File: config.mk
export PLATFORM = asap7
export DESIGN_NAME = fetch_prefetch_unit
export DESIGN_NICKNAME = d
export VERILOG_FILES = /design/src/rtl/lc3_fetch_pkg.sv /design/src/rtl/fetch_queue.sv /design/src/rtl/fetch_prefetch_unit.sv
export SDC_FILE = /design/constraint.sdc
export NUM_CORES = 1
export LEC_CHECK = 0
export BUFFER_PORTS_ARGS = -buffer_cell BUFx4_ASAP7_75t_R
export CORE_ASPECT_RATIO = 0.75
export CORE_MARGIN = 0.5
export CORE_UTILIZATION = 31
export CORNER = TC
export DETAILED_ROUTE_END_ITERATION = 10
export PLACE_DENSITY = 0.48
export RECOVER_POWER = 25
export SETUP_SLACK_MARGIN = 15.0
export SYNTH_ARGS = -nofsm -noshare
export SYNTH_HDL_FRONTEND = slang
export SYNTH_SLANG_ARGS = --single-unit
File: constraint.sdc
# times in ps, capacitances in fF
create_clock -name clk -period 2160 [get_ports clk]
set_input_delay 324 -clock clk [delete_from_list [all_inputs] [get_ports clk]]
set_output_delay 324 -clock clk [all_outputs]
set_load 0.5 [all_outputs]
File: src/rtl/lc3_fetch_pkg.sv
`default_nettype none
// ============================================================================
// Module      : lc3_fetch_pkg
// Description : Shared types and constants for the LC-3 fetch/prefetch unit.
//               fetch_state_t - fetch FSM states
//               fetch_entry_t - prefetch queue entry {instr, pc} (16-bit LC-3)
// Revision    : 1.0 - initial release
// ============================================================================
package lc3_fetch_pkg;

    localparam logic [15:0] LC3_RESET_VECTOR = 16'h3000;

    typedef enum logic [1:0] {
        FETCH_IDLE = 2'd0,
        FETCH_REQ  = 2'd1,
        FETCH_WAIT = 2'd2
    } fetch_state_t;

    typedef struct packed {
        logic [15:0] instr;
        logic [15:0] pc;
    } fetch_entry_t;

endpackage : lc3_fetch_pkg
`default_nettype wire

File: src/rtl/fetch_queue.sv
`default_nettype none
// ============================================================================
// Module      : fetch_queue
// Description : Synchronous FIFO holding prefetched {instr, pc} entries.
//               Flush has priority over push and pop. Push and pop in the
//               same cycle leave the occupancy unchanged.
// Ports       : clk, rst (async, active-high)
//               i_push/i_push_data - write an entry (ignored when full)
//               i_pop              - drop the head (ignored when empty)
//               i_flush            - empty the queue
//               o_full/o_empty/o_count - occupancy status
//               o_head             - current head entry
// Revision    : 1.0 - initial release
// ============================================================================
module fetch_queue
    import lc3_fetch_pkg::*;
#(
    parameter int  DEPTH = 4,
    parameter type T     = fetch_entry_t
) (
    input  logic                       clk,
    input  logic                       rst,
    input  logic                       i_push,
    input  T                           i_push_data,
    input  logic                       i_pop,
    input  logic                       i_flush,
    output logic                       o_full,
    output logic                       o_empty,
    output logic [$clog2(DEPTH+1)-1:0] o_count,
    output T                           o_head
);

    localparam int PTR_W = $clog2(DEPTH);
    localparam int CNT_W = $clog2(DEPTH+1);

    T                   r_mem [DEPTH];
    logic [PTR_W-1:0]   r_wr_ptr;
    logic [PTR_W-1:0]   r_rd_ptr;
    logic [CNT_W-1:0]   r_count;

    logic               w_do_push;
    logic               w_do_pop;

    assign o_full    = (r_count == CNT_W'(DEPTH));
    assign o_empty   = (r_count == '0);
    assign o_count   = r_count;
    assign o_head    = r_mem[r_rd_ptr];

    assign w_do_push = i_push && !o_full;
    assign w_do_pop  = i_pop  && !o_empty;

    // DEPTH is a power of two, so the pointers wrap naturally.
    always_ff @(posedge clk or posedge rst) begin
        if (rst) begin
            r_wr_ptr <= '0;
            r_rd_ptr <= '0;
            r_count  <= '0;
            for (int i = 0; i < DEPTH; i++) begin
                r_mem[i] <= '0;
            end
        end else if (i_flush) begin
            r_wr_ptr <= '0;
            r_rd_ptr <= '0;
            r_count  <= '0;
        end else begin
            if (w_do_push) begin
                r_mem[r_wr_ptr] <= i_push_data;
                r_wr_ptr        <= r_wr_ptr + PTR_W'(1);
            end
            if (w_do_pop) begin
                r_rd_ptr <= r_rd_ptr + PTR_W'(1);
            end
            r_count <= r_count + CNT_W'(w_do_push) - CNT_W'(w_do_pop);
        end
    end

endmodule : fetch_queue
`default_nettype wire

File: src/rtl/fetch_prefetch_unit.sv
`default_nettype none
// ============================================================================
// Module      : fetch_prefetch_unit
// Description : LC-3 fetch stage with prefetch queue. Owns the fetch PC,
//               issues single-outstanding reads over a req/gnt/rvalid
//               handshake, queues returned instructions tagged with their PC
//               and flushes/redirects on a taken branch.
// Ports       : clk, reset (async, active-high)
//               mem_req/mem_addr/mem_gnt/mem_rvalid/mem_rdata - memory side
//               branch_taken/target_address                  - redirect
//               instr_valid/instr/instr_pc/instr_ready       - decode side
//               next_program_counter - instr_pc + 1 (wrapping)
//               queue_count          - queue occupancy
// Revision    : 1.0 - initial release
// ============================================================================
module fetch_prefetch_unit
    import lc3_fetch_pkg::*;
#(
    parameter int              ADDR_W   = 16,
    parameter int              DATA_W   = 16,
    parameter logic [ADDR_W-1:0] RESET_PC = ADDR_W'(LC3_RESET_VECTOR),
    parameter int              DEPTH    = 4
) (
    input  logic                       clk,
    input  logic                       reset,
    output logic                       mem_req,
    output logic [ADDR_W-1:0]          mem_addr,
    input  logic                       mem_gnt,
    input  logic                       mem_rvalid,
    input  logic [DATA_W-1:0]          mem_rdata,
    input  logic                       branch_taken,
    input  logic [ADDR_W-1:0]          target_address,
    output logic                       instr_valid,
    output logic [DATA_W-1:0]          instr,
    output logic [ADDR_W-1:0]          instr_pc,
    input  logic                       instr_ready,
    output logic [ADDR_W-1:0]          next_program_counter,
    output logic [$clog2(DEPTH+1)-1:0] queue_count
);

    localparam int               CNT_W   = $clog2(DEPTH+1);
    localparam logic [CNT_W-1:0] C_DEPTH = CNT_W'(DEPTH);

    typedef struct packed {
        logic [DATA_W-1:0] instr;
        logic [ADDR_W-1:0] pc;
    } entry_t;

    fetch_state_t       r_state;
    logic [ADDR_W-1:0]  r_fetch_pc;
    logic [ADDR_W-1:0]  r_req_addr;
    logic               r_discard;

    fetch_state_t       w_state_nxt;
    logic [ADDR_W-1:0]  w_fetch_pc_nxt;
    logic [ADDR_W-1:0]  w_req_addr_nxt;
    logic               w_discard_nxt;
    logic               w_push;
    logic               w_pop;
    logic [CNT_W-1:0]   w_count_post;

    logic               w_full;
    logic               w_empty;
    logic [CNT_W-1:0]   w_count;
    entry_t             w_head;
    entry_t             w_push_data;

    assign w_push_data = '{instr: mem_rdata, pc: r_req_addr};
    // A branch flushes the queue, so a same-cycle pop has no effect.
    assign w_pop       = !w_empty && instr_ready && !branch_taken;

    fetch_queue #(
        .DEPTH (DEPTH),
        .T     (entry_t)
    ) u_queue (
        .clk         (clk),
        .rst         (reset),
        .i_push      (w_push),
        .i_push_data (w_push_data),
        .i_pop       (w_pop),
        .i_flush     (branch_taken),
        .o_full      (w_full),
        .o_empty     (w_empty),
        .o_count     (w_count),
        .o_head      (w_head)
    );

    always_ff @(posedge clk or posedge reset) begin
        if (reset) begin
            r_state    <= FETCH_IDLE;
            r_fetch_pc <= RESET_PC;
            r_req_addr <= '0;
            r_discard  <= 1'b0;
        end else begin
            r_state    <= w_state_nxt;
            r_fetch_pc <= w_fetch_pc_nxt;
            r_req_addr <= w_req_addr_nxt;
            r_discard  <= w_discard_nxt;
        end
    end

    always_comb begin
        w_state_nxt    = r_state;
        w_fetch_pc_nxt = r_fetch_pc;
        w_req_addr_nxt = r_req_addr;
        w_discard_nxt  = r_discard;
        w_push         = 1'b0;
        w_count_post   = w_count;

        case (r_state)
            FETCH_IDLE: begin
                if (branch_taken) begin
                    // Queue is emptied this cycle, so the target can issue now.
                    w_fetch_pc_nxt = target_address;
                    w_req_addr_nxt = target_address;
                    w_state_nxt    = FETCH_REQ;
                end else if (!w_full) begin
                    w_req_addr_nxt = r_fetch_pc;
                    w_state_nxt    = FETCH_REQ;
                end
            end

            FETCH_REQ: begin
                // The request cannot be withdrawn; marking it stale early is
                // safe because responses are only consumed in FETCH_WAIT.
                if (branch_taken) begin
                    w_fetch_pc_nxt = target_address;
                    w_discard_nxt  = 1'b1;
                end
                if (mem_gnt) begin
                    w_state_nxt = FETCH_WAIT;
                    // Only a live request advances the PC; a stale one leaves
                    // the redirect target in place.
                    if (!branch_taken && !r_discard) begin
                        w_fetch_pc_nxt = r_fetch_pc + ADDR_W'(1);
                    end
                end
            end

            FETCH_WAIT: begin
                if (mem_rvalid) begin
                    w_discard_nxt = 1'b0;
                    w_push        = !r_discard && !branch_taken;
                    w_count_post  = w_count + CNT_W'(w_push) - CNT_W'(w_pop);
                    if (branch_taken) begin
                        w_fetch_pc_nxt = target_address;
                        w_req_addr_nxt = target_address;
                        w_state_nxt    = FETCH_REQ;
                    end else if (w_count_post < C_DEPTH) begin
                        w_req_addr_nxt = r_fetch_pc;
                        w_state_nxt    = FETCH_REQ;
                    end else begin
                        w_state_nxt    = FETCH_IDLE;
                    end
                end else if (branch_taken) begin
                    w_fetch_pc_nxt = target_address;
                    w_discard_nxt  = 1'b1;
                end
            end

            default: begin
                w_state_nxt = FETCH_IDLE;
            end
        endcase
    end

    assign mem_req              = (r_state == FETCH_REQ);
    assign mem_addr             = r_req_addr;
    assign instr_valid          = !w_empty;
    assign instr                = w_head.instr;
    assign instr_pc             = w_head.pc;
    assign next_program_counter = w_head.pc + ADDR_W'(1);
    assign queue_count          = w_count;

endmodule : fetch_prefetch_unit
`default_nettype wire

==> impl_results.md, run 1 <==
* Critical Path End Type: asynchronous set/reset pin
* Synthesis-to-layout area growth at 16.83%
* Setup slack, reg-to-reg at 1706 ps
* Routed vias at 9439
* Die area at 492.5 sq um
* Synth Area per Inst at 0.1428 sq um
* Setup TNS at 0 ps
* Mapped Area at 139.1 sq um
* Failing checks: max-capacitance violations, max-slew violations
* Overall power at 0.0004450 W
* M3 Wirelength at 1335 um
* DR WL M4 at 159 um
* Highest clock rate at 1.197 GHz
* Initial Util at 0.3151
* RSZ-0062 raised after global routing: false
* R2R cell count at 7
* RR Endpoint: u_queue.r_mem[42]
* Drt first pass iters at 4
* Status: finished with violations
* Most common cell after layout, fill and taps aside: NAND2x1
* Crit path DAT at 939 ps
* CTS root buffer: BUFx8
* Reg2reg start: r_state[1]
* Via-to-Cell Ratio at 7.034
* Slew @ Worst Pin at 654.4 ps
* M2 WL at 1481 um
* Antenna diode count at 0
* Worst hold path type: reg -> reg
* Clock tree buffer depth at 2
* Share of flip-flops with an asynchronous set or reset at 1.000
* Crit-path cells: BUFx4 -> INVx1 -> BUFx2
* Final Hold Vio Count at 0
* Routed WL at 3033 um
* PortBufs at 106
* Final min period at 835.2 ps
* Critical Path Max Stage Delay at 236 ps
* I/O Pins at 107
* Relative slew margins at -1.045
* Die Y at 19.35 um
* Yosys Warn Count at 1
* Commonest cells after routing, fill and taps aside: NAND2x1, DFFASRHQNx1, TIEHIx1
* CP required at 2264 ps
* Number of max-cap violations at 2
* Final Cycle Share at 0.3867
* Routed wire per std cell at 2.260 um
* First-pass GRT wire length at 4670 um
* TritonCTS buffer count at 17
* Synth cell types at 36
* # DRC at 0
* Nets at 1234
* Rows at 67
* Post-Route Utilization at 0.3681
* Gp weighted congestion at 0.5262
* CP max stage cell: INVx1
* Clock sink count at 170
* GRT overflow at 0
* H-tree Lvls at 4
* HP Start: r_fetch_pc[9]
* Post-CTS Setup Inserts at 0
* Critical Path Source Type: primary input
* GRT Total Usage at 0.07688
* Die width at 25.46 um
* Pin count of the biggest net entering global routing at 108
* Lkg Pwr at 140.6 nW
* Flops & latches, synth at 170
* Initial DRC Count at 133
* Register area share after synthesis at 0.4633
* VDD IR-drop max at 778.4 uV
* Ys flop type: DFFASRHQNx1
* Hold Path Stages at 1
* Post-DP HPWL at 1871 um
* Hold-fix buffers, CTS at 0
* Antenna-violating nets left at 0
* Setup Viol. Count Final at 0
* Worst Setup Path Type: in -> async
* Share of layout cells above drive strength 1 at 0.3526
* Reg clk slew, reported paths at 14 ps
* PwrDens at 2738 mW/mm^2
* Worst Skew at 7.585 ps
* Vias in the first global route at 8514
* Synth Instances at 974
* Hold Path End: r_fetch_pc[9]
* Core area at 441.5 sq um
* Skew-Pair Late Insertion Delay at 81 ps
* Post-CTS sizing at 0
* TritonCTS clock tree: done
* Max Transition Viols Final at 173
* CP Max Fanout at 107
per-stage QoR:
| step | hold slack (ps) | std cells | setup WS [ps] | cell area [sq um] |
|---|---|---|---|---|
| floorplan | 63.64 | 1143 | 1188 | 146.5 |
| global route | 70.58 | 1342 | 1291 | 162.5 |
| global placement | 68.24 | 1310 | 1372 | 155.1 |
| CTS | 67.52 | 1342 | 1344 | 162.6 |
| finish | 67.70 | 1342 | 1325 | 162.5 |
| detailed placement | 67.44 | 1310 | 1368 | 155.1 |
synth_stat cells (all sizes together) (5+ instances only):
master | count | share of area
NOR2 | 16 | 0.010
AOI21 | 5 | 0.0042
OAI21 | 35 | 0.029
AO21 | 60 | 0.038
AOI22 | 6 | 0.0063
XOR2 | 12 | 0.014
AND2 | 19 | 0.012
OA211 | 38 | 0.032
BUF | 81 | 0.050
DFFASRHQN | 170 | 0.46
OR3 | 12 | 0.0075
AND3 | 16 | 0.010
OA21 | 158 | 0.12
INV | 80 | 0.025
OR2 | 42 | 0.026
NAND2 | 187 | 0.12
AO32 | 7 | 0.0059
power breakdown:
group / total [W] / internal, W / switching [W] / leakage [nW]
sequential: 0.000123 / 0.000106 / 0.0000173 / 33.5
clock: 0.000105 / 0.0000622 / 0.0000428 / 10.8
combinational: 0.000217 / 0.000126 / 0.0000908 / 96.4
total: 0.000445 / 0.000294 / 0.000151 / 141
flip-flops by register name, summed over array words and instances, names as in the netlist:
name and count:
u_queue.r_mem 128, mem_addr 16, r_fetch_pc 16, u_queue.o_count 3
r_state 2, u_queue.r_rd_ptr 2, u_queue.r_wr_ptr 2, r_discard 1
how the worst max path moves through the flow:
stage / from / end / slack [ps] / cells past startpoint
floorplan: reset / r_fetch_pc[12] / 1188 / 1
global placement: branch_taken / u_queue.r_mem[41] / 1372 / 8
detailed placement: branch_taken / u_queue.r_mem[35] / 1368 / 8
CTS: u_queue.r_rd_ptr[0] / next_program_counter[12] / 1344 / 8
global route: reset / u_queue.r_mem[104] / 1291 / 3
finish: reset / u_queue.r_mem[106] / 1325 / 3
routing by layer:
layer	global-route usage	part of all wire
M7	0	0
M6	0	0
M5	0.01453	0.019
M4	0.02268	0.052
M3	0.1376	0.44
M2	0.2038	0.49
cell families after synthesis:
| logic type | count (synthesis) | share of synthesized area |
|---|---|---|
| other cells | 1 | 0.0003144 |
| simple gates | 304 | 0.1957 |
| fa+ha+maj | 1 | 0.001467 |
| xor+xnor | 16 | 0.01887 |
| compound gates | 321 | 0.2447 |
| buf+inv | 161 | 0.07567 |
| flops | 170 | 0.4633 |
critical path: cells and delay by family:
| family | cells | cell delay (ps) |
|---|---|---|
| buf+inv | 3 | 453 |
layout make-up:
cell class | count | area [sq um]
Tap cell | 134 | 3.907
Clock inverter | 10 | 1.385
Sequential cell | 170 | 64.44
Inverter | 80 | 3.558
Fill cell | 2169 | 279.0
Tie cell | 170 | 7.436
Clock buffer | 22 | 6.138
Timing Repair Buffer | 114 | 11.56
Multi-Input combinational cell | 642 | 64.09
(Power assumes the default switching activity.)
==> inputs of run 2 (changes only) <==
Settings changed: ABC_AREA from default to 1, PLACE_DENSITY 0.48 to 0.5.
Clock period 2160 ps to 700 ps, I/O delays scaled along.
==> run 2 against run 1 <==
Against the previous run: critical path depth rose by 7; hold slack got worse by 24 ps; the run still ends with max-capacitance violations, max-slew violations unresolved; final area grew 0.31%.
==> impl_results.md, run 2 <==
* Status: finished with violations
* Failing checks: max-capacitance violations, max-slew violations
* Lkg Pwr at 122.4 nW
* Overall power at 0.001415 W
* Worst hold path type: in -> reg
* Hold-fix buffers, CTS at 0
* Number of max-cap violations at 2
* Synth Area per Inst at 0.1421 sq um
* Die width at 25.36 um
* Cell family with most CP delay: simple AND/OR/NAND/NOR gates
* Comb power frac at 0.471
* Max Transition Viols Final at 173
* DR WL M4 at 175 um
* PortBufs at 106
* Routed WL at 3074 um
* Slew @ Worst Pin at 553.8 ps
* Final min period at 625.9 ps
* Top post-synthesis cells by count: AO21x1, NOR2x1, DFFASRHQNx1
* Synth Instances at 971
* Vias in the first global route at 8682
* Commonest cells after routing, fill and taps aside: AO21x1, NOR2x1, DFFASRHQNx1, TIEHIx1, BUFx4
* PwrDens at 8683 mW/mm^2
* Largest register FFs at 128
* Net Sw Power at 0.0005106 W
* Nets at 1249
* Register area share after synthesis at 0.4671
* Post-CTS Setup Inserts at 0
* Clock power frac at 0.234
* H-tree Lvls at 4
* Synth area leaders: DFFASRHQNx1, AO21x1, NOR2x1, OAI21x1, NAND2x1
* Final Hold Vio Count at 0
* Critical Path Source Type: register
* Worst Skew at 7.235 ps
* Gp weighted congestion at 0.5273
* Setup TNS at 0 ps
* Reg2reg start: r_state[1]
* Crit path DAT at 521 ps
* Share of layout cells above drive strength 1 at 0.1799
* Share of flip-flops with an asynchronous set or reset at 1.000
* Clock tree buffer depth at 2
* Post-Route Utilization at 0.3708
* TritonCTS clock tree: done
* TritonCTS buffer count at 17
* Fillers at 2198
* # DRC at 0
* RSZ-0062 raised after global routing: false
* Yosys Warn Count at 1
* Via-to-Cell Ratio at 6.810
* Die Y at 19.27 um
* Initial DRC Count at 175
* Setup Viol. Count Final at 0
* GRT Total Usage at 0.07812
* VDD IR-drop max at 2156 uV
* Die area at 488.7 sq um
* Core area at 439.6 sq um
* M2 WL at 1418 um
* Reg with most FFs: u_queue.r_mem
* Worst Setup Path Type: reg -> out
* Sequential group share of total power at 0.294
* Rows at 67
* Antenna-violating nets left at 0
* Skew-Pair Late Insertion Delay at 81 ps
* Sw frac at 0.3607
* I/O Pins at 107
* Synthesis-to-layout area growth at 18.15%
* Routed vias at 9241
* Drt first pass iters at 4
* Top-count cell post-synth: AO21x1
* Post-CTS sizing at 0
* Crit-path cells: BUFx3 -> OAI21x1 -> NOR2x1 -> NOR2x1 -> NAND2x1 -> NOR3x1 -> NAND3x2 -> NOR3x1 -> XOR2x2 -> BUFx4
* CP max stage cell: BUFx3
* CP Max Fanout at 66
* Critical Path Start: u_queue.r_rd_ptr[0]
* GRT overflow at 0
* CP required at 595 ps
* Critical Path End Type: output port
* Final Cycle Share at 0.8942
* Routed wire per std cell at 2.265 um
* Critical Path Max Stage Delay at 97 ps
* Relative slew margins at -0.7307
* Flops & latches, synth at 170
* WP buf/inv at 2
* Synth cell types at 35
* Highest clock rate at 1.598 GHz
* Internal power at 0.0009048 W
* Most common cell after layout, fill and taps aside: AO21x1
* M3 Wirelength at 1421 um
* Post-DP HPWL at 1926 um
* Pin count of the biggest net entering global routing at 118
* Mapped Area at 138.0 sq um
* CTS root buffer: BUFx8
* Top cell type's share of synthesized area at 0.4671
* Ys flop type: DFFASRHQNx1
* Leading area contributor after synthesis: DFFASRHQNx1
* Clock sink count at 170
* First-pass GRT wire length at 4731 um
* HP Start: mem_gnt
* Antenna diode count at 0
* Initial Util at 0.3139
* Reg clk slew, reported paths at 13 ps
[run 2: changes by cell type after synthesis, sizes merged, moves of 38 or more]
cell,change
AO21,+181
NAND2,-134
NOR2,+179
OA21,-134
OA211,-38
OR2,-42
[run 2: metrics by stage]
step / setup WS, ps / instance area, sq um / cells / hold WS, ps
after floorplan: 268.0 / 145.4 / 1140 / 59.06
after global placement: 164.3 / 155.8 / 1325 / 62.54
after detailed placement: 161.3 / 155.8 / 1325 / 61.81
after CTS: 71.94 / 163.2 / 1357 / 39.69
after global routing: 33.54 / 163.0 / 1357 / 39.71
final: 74.07 / 163.0 / 1357 / 43.81
[run 2: area by class of cell]
cell class / count / area (sq um) / area share
inverter: 66 / 3.091 / 0.01896
tie: 170 / 7.436 / 0.04561
clock inverter: 7 / 0.5832 / 0.003577
clock buffer: 25 / 6.780 / 0.04159
timing repair buffer: 114 / 11.74 / 0.07200
tap: 134 / 3.907 / 0.02397
sequential: 170 / 64.44 / 0.3953
multi-input combinational: 671 / 65.04 / 0.3990
[run 2: logic make-up after synthesis]
| group | share of synthesized area |
|---|---|
| AO/OA/AOI/OAI | 0.2482 |
| XOR/XNOR | 0.01511 |
| adder cells (fa/ha/maj) | 0.001479 |
| buffers and inverters | 0.06119 |
| flip-flops | 0.4671 |
| other | 0.0003170 |
| AND/OR/NAND/NOR | 0.2066 |
[run 2: layer usage]
metal | track usage | part of all wire
M2 | 0.1965 | 0.46
M3 | 0.1479 | 0.46
M4 | 0.02251 | 0.057
M5 | 0.01629 | 0.019
M6 | 0 | 0
M7 | 0 | 0
[run 2: power groups by stage]
stage,combinational [W],sequential [W],clock (W)
after floorplan,0.000478,0.000417,0
after global placement,0.000675,0.000422,0
after detailed placement,0.000676,0.000421,0
after CTS,0.000677,0.000416,0.000338
after global routing,0.000707,0.000421,0.000347
final,0.000667,0.000417,0.000332
[run 2: worst paths after layout]
check / to / slack [ps] / cells past startpoint
max: next_program_counter[11] / 74 / 10
max in group asynchronous: r_fetch_pc[13] / 86 / 3
max reg2reg: u_queue.r_mem[19] / 276 / 7
min in group asynchronous: mem_addr[8] / 151 / 2
min reg2reg: r_fetch_pc[14] / 61 / 1
min: r_state[0] / 44 / 2
